<file path="config.mk">
export PLATFORM = asap7
export DESIGN_NAME = instr_encoder
export DESIGN_NICKNAME = d
export VERILOG_FILES = /design/src/rtl/instr_pkg.sv /design/src/rtl/instr_fifo.sv /design/src/rtl/instr_encoder.sv
export SDC_FILE = /design/constraint.sdc
export NUM_CORES = 1
export LEC_CHECK = 0
export BUFFER_PORTS_ARGS = -buffer_cell BUFx2_ASAP7_75t_R
export CORE_AREA = 1 1 16.6 16.8
export CORNER = BC
export DETAILED_ROUTE_END_ITERATION = 16
export DIE_AREA = 0 0 17.6 17.8
export PLACE_DENSITY = 0.59
export SETUP_SLACK_MARGIN = 15.0
export SKIP_CTS_REPAIR_TIMING = 1
export SLEW_MARGIN = 15
export SYNTH_ARGS = -nofsm -noshare
export SYNTH_HDL_FRONTEND = slang
export SYNTH_HIERARCHICAL = 1
export SYNTH_MINIMUM_KEEP_SIZE = 0
export SYNTH_SLANG_ARGS = --single-unit
</file>
<file path="constraint.sdc">
# times in ps, capacitances in fF
create_clock -name clk -period 465 [get_ports clk]
set_clock_uncertainty 15 [all_clocks]
set_input_delay 0 -clock clk [delete_from_list [all_inputs] [get_ports clk]]
set_output_delay 0 -clock clk [all_outputs]
set_load 1 [all_outputs]
</file>
<file path="src/rtl/instr_pkg.sv">
// Shared constants for the instruction encoder: opcode values, word formats
// and the signed immediate range limits for the immediate-carrying formats.
package instr_pkg;

    localparam logic [2:0] OPC_MOV  = 3'b110;
    localparam logic [2:0] OPC_ALU  = 3'b101;
    localparam logic [2:0] OPC_LDR  = 3'b011;
    localparam logic [2:0] OPC_STR  = 3'b100;
    localparam logic [2:0] OPC_HALT = 3'b111;

    localparam logic [1:0] OP_MOV_IMM = 2'b10;
    localparam logic [1:0] OP_MOV_REG = 2'b00;

    typedef enum logic [1:0] {
        FMT_REG,
        FMT_IMM5,
        FMT_IMM8
    } fmt_t;

    localparam logic signed [15:0] IMM8_MIN = -16'sd128;
    localparam logic signed [15:0] IMM8_MAX = 16'sd127;
    localparam logic signed [15:0] IMM5_MIN = -16'sd16;
    localparam logic signed [15:0] IMM5_MAX = 16'sd15;

    function automatic fmt_t fmt_of(input logic [2:0] opcode, input logic [1:0] op);
        if (opcode == OPC_MOV && op == OP_MOV_IMM)
            return FMT_IMM8;
        if (opcode == OPC_LDR || opcode == OPC_STR)
            return FMT_IMM5;
        return FMT_REG;
    endfunction

endpackage

</file>
<file path="src/rtl/instr_fifo.sv">
// Synchronous FIFO of DEPTH 16-bit words; the head entry is always visible on dout.
module instr_fifo #(
    parameter int DEPTH = 4
) (
    input  logic        clk,
    input  logic        reset,
    input  logic        push,
    input  logic        pop,
    input  logic [15:0] din,
    output logic [15:0] dout,
    output logic        full,
    output logic        empty
);

    localparam int AW = (DEPTH > 1) ? $clog2(DEPTH) : 1;
    localparam int CW = $clog2(DEPTH + 1);

    logic [15:0]   mem [DEPTH];
    logic [AW-1:0] wr_ptr;
    logic [AW-1:0] rd_ptr;
    logic [CW-1:0] count;
    logic          do_push;
    logic          do_pop;

    function automatic logic [AW-1:0] next_ptr(input logic [AW-1:0] p);
        return (p == AW'(DEPTH - 1)) ? '0 : p + AW'(1);
    endfunction

    assign full    = (count == CW'(DEPTH));
    assign empty   = (count == '0);
    assign do_push = push && !full;
    assign do_pop  = pop && !empty;
    assign dout    = mem[rd_ptr];

    always_ff @(posedge clk) begin
        if (!reset) begin
            wr_ptr <= '0;
            rd_ptr <= '0;
            count  <= '0;
        end else begin
            if (do_push)
                wr_ptr <= next_ptr(wr_ptr);
            if (do_pop)
                rd_ptr <= next_ptr(rd_ptr);
            case ({do_push, do_pop})
                2'b10:   count <= count + CW'(1);
                2'b01:   count <= count - CW'(1);
                default: count <= count;
            endcase
        end
    end

    // Storage carries no reset; occupancy alone decides what is visible.
    always_ff @(posedge clk) begin
        if (do_push)
            mem[wr_ptr] <= din;
    end

endmodule

</file>
<file path="src/rtl/instr_encoder.sv">
// Packs instruction fields into 16-bit words, rejects out-of-range immediates,
// and streams accepted words through a small FIFO tagged with a running address.
module instr_encoder
    import instr_pkg::*;
#(
    parameter int DEPTH = 4
) (
    input  logic               clk,
    input  logic               reset,
    input  logic               in_valid,
    output logic               in_ready,
    input  logic [2:0]         opcode,
    input  logic [1:0]         op,
    input  logic [2:0]         Rn,
    input  logic [2:0]         Rd,
    input  logic [2:0]         Rm,
    input  logic [1:0]         shift,
    input  logic signed [15:0] imm,
    input  logic               base_load,
    input  logic [7:0]         base_addr,
    output logic               out_valid,
    input  logic               out_ready,
    output logic [15:0]        out_instr,
    output logic [7:0]         out_addr,
    output logic               err,
    output logic [7:0]         err_count
);

    fmt_t        fmt;
    logic [15:0] word;
    logic        imm_bad;
    logic        accept;
    logic        push;
    logic        pop;
    logic        full;
    logic        empty;
    logic [7:0]  addr;

    always_comb begin
        fmt     = fmt_of(opcode, op);
        word    = {opcode, op, Rn, Rd, shift, Rm};
        imm_bad = 1'b0;
        case (fmt)
            FMT_IMM8: begin
                word[10:0] = {Rn, imm[7:0]};
                imm_bad    = (imm < IMM8_MIN) || (imm > IMM8_MAX);
            end
            FMT_IMM5: begin
                word[10:0] = {Rn, Rd, imm[4:0]};
                imm_bad    = (imm < IMM5_MIN) || (imm > IMM5_MAX);
            end
            default: begin
                // Register-form MOV has no source base register.
                if (opcode == OPC_MOV && op == OP_MOV_REG)
                    word[10:8] = 3'b000;
            end
        endcase
    end

    assign in_ready  = !full;
    assign out_valid = !empty;
    assign accept    = in_valid && in_ready;
    assign push      = accept && !imm_bad;
    assign pop       = out_valid && out_ready;
    assign out_addr  = addr;

    instr_fifo #(
        .DEPTH(DEPTH)
    ) u_fifo (
        .clk   (clk),
        .reset (reset),
        .push  (push),
        .pop   (pop),
        .din   (word),
        .dout  (out_instr),
        .full  (full),
        .empty (empty)
    );

    // base_load wins over the handshake increment; the popped word keeps the old address.
    always_ff @(posedge clk) begin
        if (!reset) begin
            addr      <= '0;
            err       <= 1'b0;
            err_count <= '0;
        end else begin
            err <= accept && imm_bad;
            if (accept && imm_bad && err_count != 8'hFF)
                err_count <= err_count + 8'd1;
            if (base_load)
                addr <= base_addr;
            else if (pop)
                addr <= addr + 8'd1;
        end
    end

endmodule

</file>
==> results of run 1 <==
[worst register-to-register path, stage delays in order, from the launching register on]
cell	delay (ps)
DFFHQNx1	57
NAND2x2	17
NOR2x1	10
INVx1	11
NAND2x1	12
NOR2x1	17
OA211x2	53
NAND2x2	39
OA21x2	26
BUFx2	13
[synth_stat cells (all sizes together)]
cell type	n	area share [%]
XOR2	1	0.23
DFFHQN	90	38
AND3	49	6.2
AND4	3	0.48
OAI21	2	0.34
NAND3	4	0.92
OR3	7	1.0
AO21	107	14
OA211	20	3.4
OR2	4	0.55
NOR2	38	4.9
NAND2	42	5.5
BUF	33	6.2
AOI21	2	0.34
OR5	7	1.2
AOI22	1	0.21
AND2	37	4.8
AND5	2	0.34
OR4	3	0.46
XNOR2	10	2.3
OA21	20	2.9
INV	86	5.4
[logic make-up (layout without fill, tap and decap cells)]
family,Yosys count,after routing,synth area share (%)
compound gates,152,152,21.7
flops,90,90,37.8
xor+xnor,11,11,2.54
buf+inv,119,307,11.6
simple gates,196,196,26.4
[routing by layer]
metal	track usage, %	part of all wire, %
M2	12.2	42
M3	9.66	48
M4	2.92	7.3
M5	1.62	2.4
M6	0	0
M7	0	0
[metrics by stage]
step                utilization, %  total power, mW
CTS                           31.3            0.981
global route                  35.0             1.05
finish                        35.0             1.01
floorplan                        -            0.766
global placement              30.5            0.806
detailed placement            30.5            0.806
[final timing paths]
kind                            slack, ps  cells after the start                 to               from
worst min register to register         31                      2  u_fifo/mem[2][15]  u_fifo/mem[2][15]
worst max register to register        187                      9   u_fifo/mem[1][3]    u_fifo/count[0]
worst min-delay path                    1                      5   u_fifo/mem[3][4]             imm[4]
worst max-delay path                  174                      3      out_instr[12]          flip-flop
[area by class of cell]
class	instances	share of cell area [%]
multi-input combinational	359	41.1
sequential	90	30.8
timing repair buffer	205	17.5
inverter	86	4.41
tap	116	3.96
clock buffer	12	1.52
clock inverter	4	0.735
[state kept, by name (all words and copies together), names as in the netlist, named ones only]
register and cells:
err_count 8, u_fifo/count 3, u_fifo/mem 64, u_fifo/rd_ptr 2, err 1, u_fifo/wr_ptr 2
out_addr 8
[power groups by stage]
stage / clock [mW] / sequential [mW] / combinational, mW
after global placement: 0 / 0.503 / 0.303
final: 0.183 / 0.489 / 0.340
after detailed placement: 0 / 0.502 / 0.304
after global routing: 0.194 / 0.494 / 0.358
after floorplan: 0 / 0.492 / 0.274
after CTS: 0.186 / 0.490 / 0.305
[cell usage in the layout, fill, tap and decap left out, types with 20 or more instances in the layout]
master / n
INVx1: 86
NAND2x1: 39
OA21x2: 20
AND3x1: 47
BUFx2: 207
NOR2x1: 37
AND2x2: 36
AO21x1: 60
DFFHQNx1: 89
OA211x2: 20
AO21x2: 47
==> summary.txt, run 1 <==
Run status
  – Status: completed

Global routing
  – Largest net degree at the start of global routing: 65
  – Global Route Usage Sum: 5.34%
  – First-pass GRT wire length: 2100 um
  – Grt total ovfl: 0
  – Vias in the first global route: 4,187

Clock network
  – Htree depth: 3
  – Longest Clk Path Bufs: 2
  – Root Buffer: BUFx4
  – Clock Latency Late Sink: 49 ps
  – Clock Pin Slew Worst Setup and Hold Paths: 20 ps
  – Cts bufs inserted: 9
  – Sink Count: 90
  – CTS tree: done

Cells and area
  – Footprint of the multi-input gates: 35.1 um2
  – Nets: 796
  – FILL cells: 1,192
  – Non-Filler Instances: 872
  – Register Area: 26.3 um2
  – Share of cells above drive strength 1: 49.3%
  – Area delta synth->final: 23.1%
  – Design area: 85.4 um2
  – Ant diodes: 0

Route
  – WL final: 1500 um
  – Number of nets with antenna violations after routing: 0
  – Via count: 5,207
  – Post-DR vias/cell: 5.97
  – M2 wire length: 632 um
  – DR DRC count: 0
  – Per-cell routed wire length: 1.72 um
  – First-pass iteration count of the detailed router: 4
  – Iteration-0 DRC Markers: 72
  – M4 Wirelength: 109 um
  – M3 wire len: 718 um

Synthesis
  – Seq/Total Area, Yosys: 37.8%
  – Netlist cell types: 37
  – Synth Register Bits: 90
  – Syn Std Cell Area: 69.4 um2
  – Synth Instances: 568
  – Synth Net Count: 613
  – Syn avg cell area: 0.122 um2
  – Synth warn: 33

Critical path
  – WS Path Type: flip-flop to output pin
  – CP peak stage delay: 112 ps
  – Slowest CP cell: DFFHQNx2
  – Critical path data required time: 450 ps
  – Crit path DAT: 276 ps
  – Crit path cell chain: OA211x2 -> AO21x1 -> BUFx2
  – Delay-heaviest family, CP: flip-flops
  – Worst Path Max Fanout: 64
  – Buf/Inv on CP: 1
  – Startpoint types: flip-flop
  – Worst setup EP type: output pin

Place
  – GPL Wtd Cong: 0.531
  – Port Buffers: 79
  – Placed cell count: 730
  – Pre-CTS setup slack: 195 ps
  – Area post-placement: 74.2 um2
  – Dpl hpwl: 996 um

Worst hold path
  – Worst Hold Class: input pin to flip-flop

Power and ir drop
  – Switching power share of the total: 28.7%
  – Leakage: 52.1 nW
  – Share of power burned in registers: 48.3%
  – PwrDens: 11,900 nW/um2
  – Peak VDD IR: 3.97 mV
  – Clk pwr share: 18.1%
  – Combinational share of power: 33.6%
  – Psw: 0.290 mW
  – Int Power: 0.722 mW

Timing
  – Hold violation count in the final report: 0
  – Slew Limit Fails: 0
  – Period utilisation layout: 62.5%
  – Finish-stage setup viols: 0
  – Relative slew slack: 29.4%
  – RSZ-0062 raised after global routing: false
  – Setup TNS: 0 ps
  – Clock period minus final worst setup slack: 291 ps
  – Slew @ Worst Pin: 226 ps
  – Hold WS: 1.49 ps
  – F_max: 3.44 GHz
  – Final worst setup slack: 174 ps

Die
  – Die Width: 17.6 um
  – IO Count: 80
  – # rows: 58
  – Die H: 17.8 um
  – Die area: 313 um2
  – Starting Density: 28.5%
  – Core Area: 244 um2

Job
  – Max_cap viols: 0
No activity file was read; power rests on OpenSTA's default activity.
==> run 2: changes to the inputs <==
ABC_AREA = 1   (was default)
CORE_AREA = 1 1 17 17.2   (was 1 1 16.6 16.8)
DIE_AREA = 0 0 18 18.2   (was 0 0 17.6 17.8)
clock period = 270 ps   (was 465 ps; I/O delays follow)
==> run 2 against run 1 <==
Synthesized cell count increased by 3.0%. Hold slack got worse by 0.94 ps. Clock-buffer cell count decreased by 1. Sequential share of layout area decreased by 2.3 points. Routed wire length increased by 10%. Combinational power increased by 84%. Area after synthesis increased by 5.2%. First-iteration DRC count increased by 54%. Via count increased by 9.6%.
==> summary.txt, run 2 <==
Run status
  – Status: completed

Cells and area
  – Ant diodes: 0 (unchanged)
  – Most common cell after layout, fill and taps aside: BUFx2
  – Number of flip-flops in the largest register: 64 (unchanged)
  – Share of cells above drive strength 1: 37.4% (-12 points)
  – Fin util: 36.4% (+1.3 points)
  – Most frequent cells in the layout: BUFx2, AO21x1, DFFHQNx1, OAI21x1, INVx1
  – Register Area: 26.2 um2 (about the same)
  – FILL cells: 1,236 (+3.7%)
  – Nets: 827 (+3.9%)
  – Non-Filler Instances: 905 (+3.8%)
  – Area delta synth->final: 26.4%
  – Biggest register: u_fifo/mem
  – Footprint of the multi-input gates: 40.2 um2 (+15%)

Critical path
  – Startpoint types: flip-flop
  – Crit path DAT: 271 ps (-5 ps)
  – Most used cell, CP: INVx1
  – CP peak stage delay: 47 ps (-64 ps)
  – Critical path data required time: 293 ps (-157 ps)
  – WS Path Type: flip-flop to flip-flop
  – Worst Path Max Fanout: 25 (-61%)
  – Slowest CP cell: DFFHQNx1
  – Worst setup EP type: flip-flop
  – Crit path cell chain: AND2x4 -> NAND2x1 -> INVx1 -> INVx1 -> AND2x2 -> AND3x1 -> INVx1 -> AOI21x1 -> AND2x4 -> BUFx6f -> AO21x1 -> OAI21x1

Timing
  – Slew @ Worst Pin: 105 ps (-120 ps)
  – Period utilisation layout: 91.6%
  – Finish-stage setup viols: 0 (unchanged)
  – Slew Limit Fails: 0 (unchanged)
  – Hold violation count in the final report: 0 (unchanged)
  – Relative slew slack: 67.1% (+38 points)
  – Hold WS: 0.554 ps (-0.938 ps)
  – RSZ-0062 raised after global routing: true
  – Clock period minus final worst setup slack: 247 ps
  – F_max: 4.04 GHz
  – Setup TNS: 0 ps (unchanged)

Die
  – IO Count: 80 (unchanged)
  – Starting Density: 28.8% (+0.28 points)
  – Die Width: 18 um (+2.3%)
  – Die H: 18.2 um (+2.2%)
  – # rows: 59 (+1.7%)
  – Core Area: 254 um2 (+4.2%)
  – Die area: 328 um2 (+4.6%)

Synthesis
  – Syn Std Cell Area: 73.0 um2 (+5.2%)
  – Main flop type after synthesis: DFFHQNx1
  – Seq/Total Area, Yosys: 36.0% (-1.9 points)
  – Top cells by count, synth: AO21x1, DFFHQNx1, OAI21x1
  – Synth Net Count: 630 (+2.8%)
  – Syn avg cell area: 0.125 um2 (+2.2%)
  – Ys async rst share: 0% (unchanged)
  – Top-count cell post-synth: AO21x1
  – Top-area cell type share of the netlist area: 36.0% (-1.9 points)
  – Most area-consuming cells after synthesis: DFFHQNx1, AO21x1, OAI21x1
  – Yosys top cell by area: DFFHQNx1
  – Synth Register Bits: 90 (unchanged)
  – Netlist cell types: 31 (-16%)
  – Synth warn: 33 (unchanged)
  – Synth Instances: 585 (+3.0%)

Job
  – Max_cap viols: 0 (unchanged)

Global routing
  – Vias in the first global route: 4,908 (+17%)
  – M3 usage: 10.2% (+0.59 points)
  – Global Route Usage Sum: 5.90% (+0.56 points)
  – Grt total ovfl: 0 (unchanged)
  – Largest net degree at the start of global routing: 35 (-46%)
  – GR Util M4: 2.81% (-0.11 points)
  – M2 GRT Util: 14.9% (+2.7 points)
  – First-pass GRT wire length: 2450 um (+16%)
  – GRT busiest layer: M2

Clock network
  – CTS tree: done
  – Cts bufs inserted: 9 (unchanged)
  – Clock Latency Late Sink: 50 ps (about the same)
  – Longest Clk Path Bufs: 2 (unchanged)
  – Root Buffer: BUFx4
  – Sink Count: 90 (unchanged)
  – Htree depth: 3 (unchanged)
  – Clock Pin Slew Worst Setup and Hold Paths: 23 ps (+3 ps)

Place
  – GPL Wtd Cong: 0.533 (+0.24%)
  – Dpl hpwl: 1100 um (+11%)
  – Placed cell count: 764 (+4.7%)
  – Port Buffers: 79 (unchanged)

Route
  – DR DRC count: 0 (unchanged)
  – Post-DR vias/cell: 6.30 (+5.6%)
  – Number of nets with antenna violations after routing: 0 (unchanged)
  – Via count: 5,706 (+9.6%)
  – WL final: 1650 um (+10%)
  – Per-cell routed wire length: 1.82 um (+6.1%)
  – Iteration-0 DRC Markers: 111 (+54%)
  – First-pass iteration count of the detailed router: 3 (-1)

Worst hold path
  – Worst Hold Class: input pin to flip-flop

Power and ir drop
  – PwrDens: 19,400 nW/um2 (+63%)
  – Peak VDD IR: 7.27 mV (+83%)
  – Leakage: 54.1 nW (+3.9%)
run 2: cell count changes after synthesis, sizes merged, moves of 13 or more:
cell,previous run,this run
OAI21,2,81
AND3,49,11
AND2,37,11
INV,86,73
AO21,107,142
OA211,20,2
AOI21,2,15
run 2: power by group:
group          switching (mW)  leakage [nW]  total (mW)  internal (mW)
Combinational           0.299          39.0       0.626          0.327
Sequential             0.0735          13.6       0.814          0.740
Clock                   0.197          1.59       0.346          0.150
Total                   0.569          54.1        1.79           1.22
run 2: per-stage QoR:
step | setup WS [ps] | power (mW) | area [um2]
4_1_cts | 17.0 | 1.74 | 82.6
3_3_place_gp | 18.4 | 1.41 | 80.2
3_5_place_dp | 16.1 | 1.41 | 80.2
5_1_grt | 14.2 | 1.85 | 92.3
2_1_floorplan | 20.5 | 1.31 | 73.0
6_report | 22.7 | 1.79 | 92.3
run 2: routing by layer:
metal,wire (um),up-vias
M1,-,2346
M2,730,3086
M3,743,252
M4,154,22
M5,20,0
M6,0,0
M7,0,-
run 2: path summary, 6_finish.rpt:
path,startpoint,end,slack [ps],depth (start not counted)
worst max-delay path,u_fifo/count[1],u_fifo/mem[3][4],23,12
worst min-delay path,imm[5],u_fifo/mem[0][5],0.6,7
worst max register to register,u_fifo/count[1],u_fifo/mem[3][4],23,12
worst min register to register,u_fifo/mem[3][5],u_fifo/mem[3][5],28,2
run 2: cell type report:
cell class / instances / share of cell area [%]
multi-input combinational: 392 / 43.6
timing repair buffer: 216 / 17.9
inverter: 73 / 3.74
clock buffer: 11 / 1.55
clock inverter: 5 / 1.01
sequential: 90 / 28.4
tap: 118 / 3.73
run 2: kinds of logic (layout without fill, tap and decap cells):
kind of cell,after synthesis,in the layout,share of synthesized area [%]
flip-flops,90,90,36.0
AO/OA/AOI/OAI,257,257,35.2
buffers and inverters,103,305,8.91
XOR/XNOR,11,11,2.42
AND/OR/NAND/NOR,124,124,17.5
run 2: worst max-delay path, delay by kind of cell (launching register included):
kind / cells / cell delay [ps]
compound gates: 3 / 42
flops: 1 / 47
buf+inv: 4 / 42
simple gates: 5 / 80
==> run 3: changes to the inputs <==
CORE_AREA = 1 1 12.4 12.6   (was 1 1 17 17.2)
DIE_AREA = 0 0 13.4 13.6   (was 0 0 18 18.2)
GPL_TIMING_DRIVEN = 0   (was default)
PLACE_DENSITY = default   (was 0.59)
PLACE_DENSITY_LB_ADDON = 0.2   (was default)
==> run 3 against run 2 <==
Hold slack better by 0.49 ps. Clock-buffer cell count grew 2. Final cell count shrank 2.5%. Critical path type unchanged. Critical endpoint is now u_fifo/mem[1][9].
==> summary.txt, run 3 (synthesis results as in run 2) <==
Cells and area
  – Ant diodes: 0 (unchanged)
  – Share of cells above drive strength 1: 38.2% (+0.86 points)
  – Biggest register: u_fifo/mem
  – Area delta synth->final: 26.1%
  – Most common cell after layout, fill and taps aside: BUFx2
  – Fin util: 71.6% (+35 points)
  – Design area: 92.0 um2 (-0.28%)
  – Number of flip-flops in the largest register: 64 (unchanged)
  – Nets: 838 (+1.3%)
  – Most frequent cells in the layout: BUFx2, AO21x1, DFFHQNx1, OAI21x1, INVx1

Critical path
  – Most used cell, CP: INVx1
  – Startpoint types: flip-flop
  – WS Path Type: flip-flop to flip-flop
  – Worst Path Max Fanout: 7 (-72%)
  – R2r setup slk: 17 ps (-5 ps)
  – Reg-to-reg endpoint: u_fifo/mem[1][9]
  – Cells on worst reg2reg path: 12 (unchanged)
  – Slowest CP cell: DFFHQNx1
  – Buf/Inv on CP: 4 (unchanged)
  – Critical path depth: 12 (unchanged)
  – Last element of the critical path: u_fifo/mem[1][9]
  – Delay-heaviest family, CP: simple AND/OR/NAND/NOR gates
  – Crit path cell chain: AND2x4 -> NAND2x1 -> INVx1 -> INVx1 -> AND2x2 -> AND3x1 -> INVx1 -> AOI21x1 -> AND2x4 -> NAND2x2 -> BUFx3 -> OAI21x1
  – Worst setup EP type: flip-flop
  – Crit path DAT: 276 ps (+5 ps)
  – Critical path data required time: 293 ps (about the same)
  – CP peak stage delay: 50 ps (+3 ps)
  – Worst R2R Start: u_fifo/count[0]
  – Worst setup path startpoint: u_fifo/count[0]

Timing
  – Slew @ Worst Pin: 96.1 ps (-9.32 ps)
  – Setup TNS: 0 ps (unchanged)
  – Slew Limit Fails: 0 (unchanged)
  – Hold violation count in the final report: 0 (unchanged)
  – Clock period minus final worst setup slack: 253 ps (+5.43 ps)
  – Period utilisation layout: 93.6% (+2.0 points)
  – Finish-stage setup viols: 0 (unchanged)
  – Hold WS: 1.05 ps (+0.493 ps)
  – F_max: 3.96 GHz (-2.1%)
  – RSZ-0062 raised after global routing: true
  – Relative slew slack: 70.0% (+2.9 points)

Route
  – Post-DR vias/cell: 6.67 (+5.8%)
  – WL final: 1600 um (-3.0%)
  – First-pass iteration count of the detailed router: 4 (+1)
  – Number of nets with antenna violations after routing: 0 (unchanged)
  – Per-cell routed wire length: 1.81 um (-0.44%)
  – DR DRC count: 0 (unchanged)
  – Via count: 5,883 (+3.1%)
  – Iteration-0 DRC Markers: 89 (-20%)

Power and ir drop
  – Leakage: 56.2 nW (+3.8%)
  – Total Power: 1.76 mW (-1.3%)
  – PwrDens: 19,200 nW/um2 (-1.0%)
  – Peak VDD IR: 5.36 mV (-26%)

Global routing
  – Vias in the first global route: 5,107 (+4.1%)
  – Grt total ovfl: 0 (unchanged)
  – First-pass GRT wire length: 2380 um (-2.9%)
  – Global Route Usage Sum: 10.3% (+4.4 points)
  – Largest net degree at the start of global routing: 15 (-57%)

Clock network
  – CTS tree: done
  – Sink Count: 90 (unchanged)
  – Clock Latency Late Sink: 49 ps (about the same)
  – Longest Clk Path Bufs: 2 (unchanged)
  – Clock Pin Slew Worst Setup and Hold Paths: 21 ps (-2 ps)
  – Root Buffer: BUFx4
  – Cts bufs inserted: 9 (unchanged)
  – Htree depth: 3 (unchanged)

Place
  – Port Buffers: 77 (-2.5%)
  – Dpl hpwl: 1120 um (+1.7%)
  – Area post-placement: 81.1 um2 (+1.0%)
  – GPL Wtd Cong: 0.550 (+3.3%)

Die
  – # rows: 42 (-29%)
  – Core Area: 129 um2 (-49%)
  – Die H: 13.6 um (-25%)
  – IO Count: 80 (unchanged)
  – Starting Density: 56.8% (+28 points)
  – Die Width: 13.4 um (-26%)
  – Die area: 182 um2 (-44%)

Job
  – Max_cap viols: 0 (unchanged)

Run status
  – Status: completed

Worst hold path
  – Worst Hold Class: input pin to flip-flop
  – Min-Delay Startpoint: out_ready
==> run 3: layer usage <==
metal | GRT usage, % | routed length (um)
M2 | 22.1 | 565
M3 | 21.5 | 831
M4 | 3.41 | 163
M5 | 3.13 | 39
M6 | 0 | 0
M7 | 0 | 0
==> run 3: worst min path at each step <==
stage	depth (start not counted)	endpoint
6_report	7	out_addr[7]
3_5_place_dp	3	out_addr[7]
3_3_place_gp	3	out_addr[7]
5_1_grt	7	u_fifo/mem[3][2]
2_1_floorplan	2	out_addr[7]
4_1_cts	3	out_addr[7]
==> run 3: worst reg2reg max path, delay by kind of cell (launching register included) <==
kind | cells | stage delay (ps)
and+or+nand+nor | 6 | 102
AOI/OAI and AO/OA | 2 | 32
DFF | 1 | 50
buffers and inverters | 4 | 43
==> run 3: final cells by class <==
cell class | instances | area, um2
multi-input combinational | 392 | 40.2
tap | 84 | 2.45
clock buffer | 13 | 1.46
clock inverter | 3 | 0.248
inverter | 73 | 3.46
fill | 677 | 36.6
sequential | 90 | 26.2
buffer | 30 | 3.08
timing repair buffer | 197 | 14.9
==> run 3: where the power goes <==
group	switching (mW)	leakage (nW)	internal (mW)	total [mW]
registers	0.0782	13.6	0.741	0.819
logic	0.302	41.3	0.329	0.631
clock network	0.179	1.31	0.134	0.313
total	0.559	56.2	1.20	1.76
==> run 3: metrics by stage <==
step / worst slack, ps / cells
4_1_cts: 5.02 / 762
3_3_place_gp: 8.56 / 746
6_report: 17.3 / 882
3_5_place_dp: 7.98 / 746
2_1_floorplan: 20.5 / 585
5_1_grt: 8.28 / 882
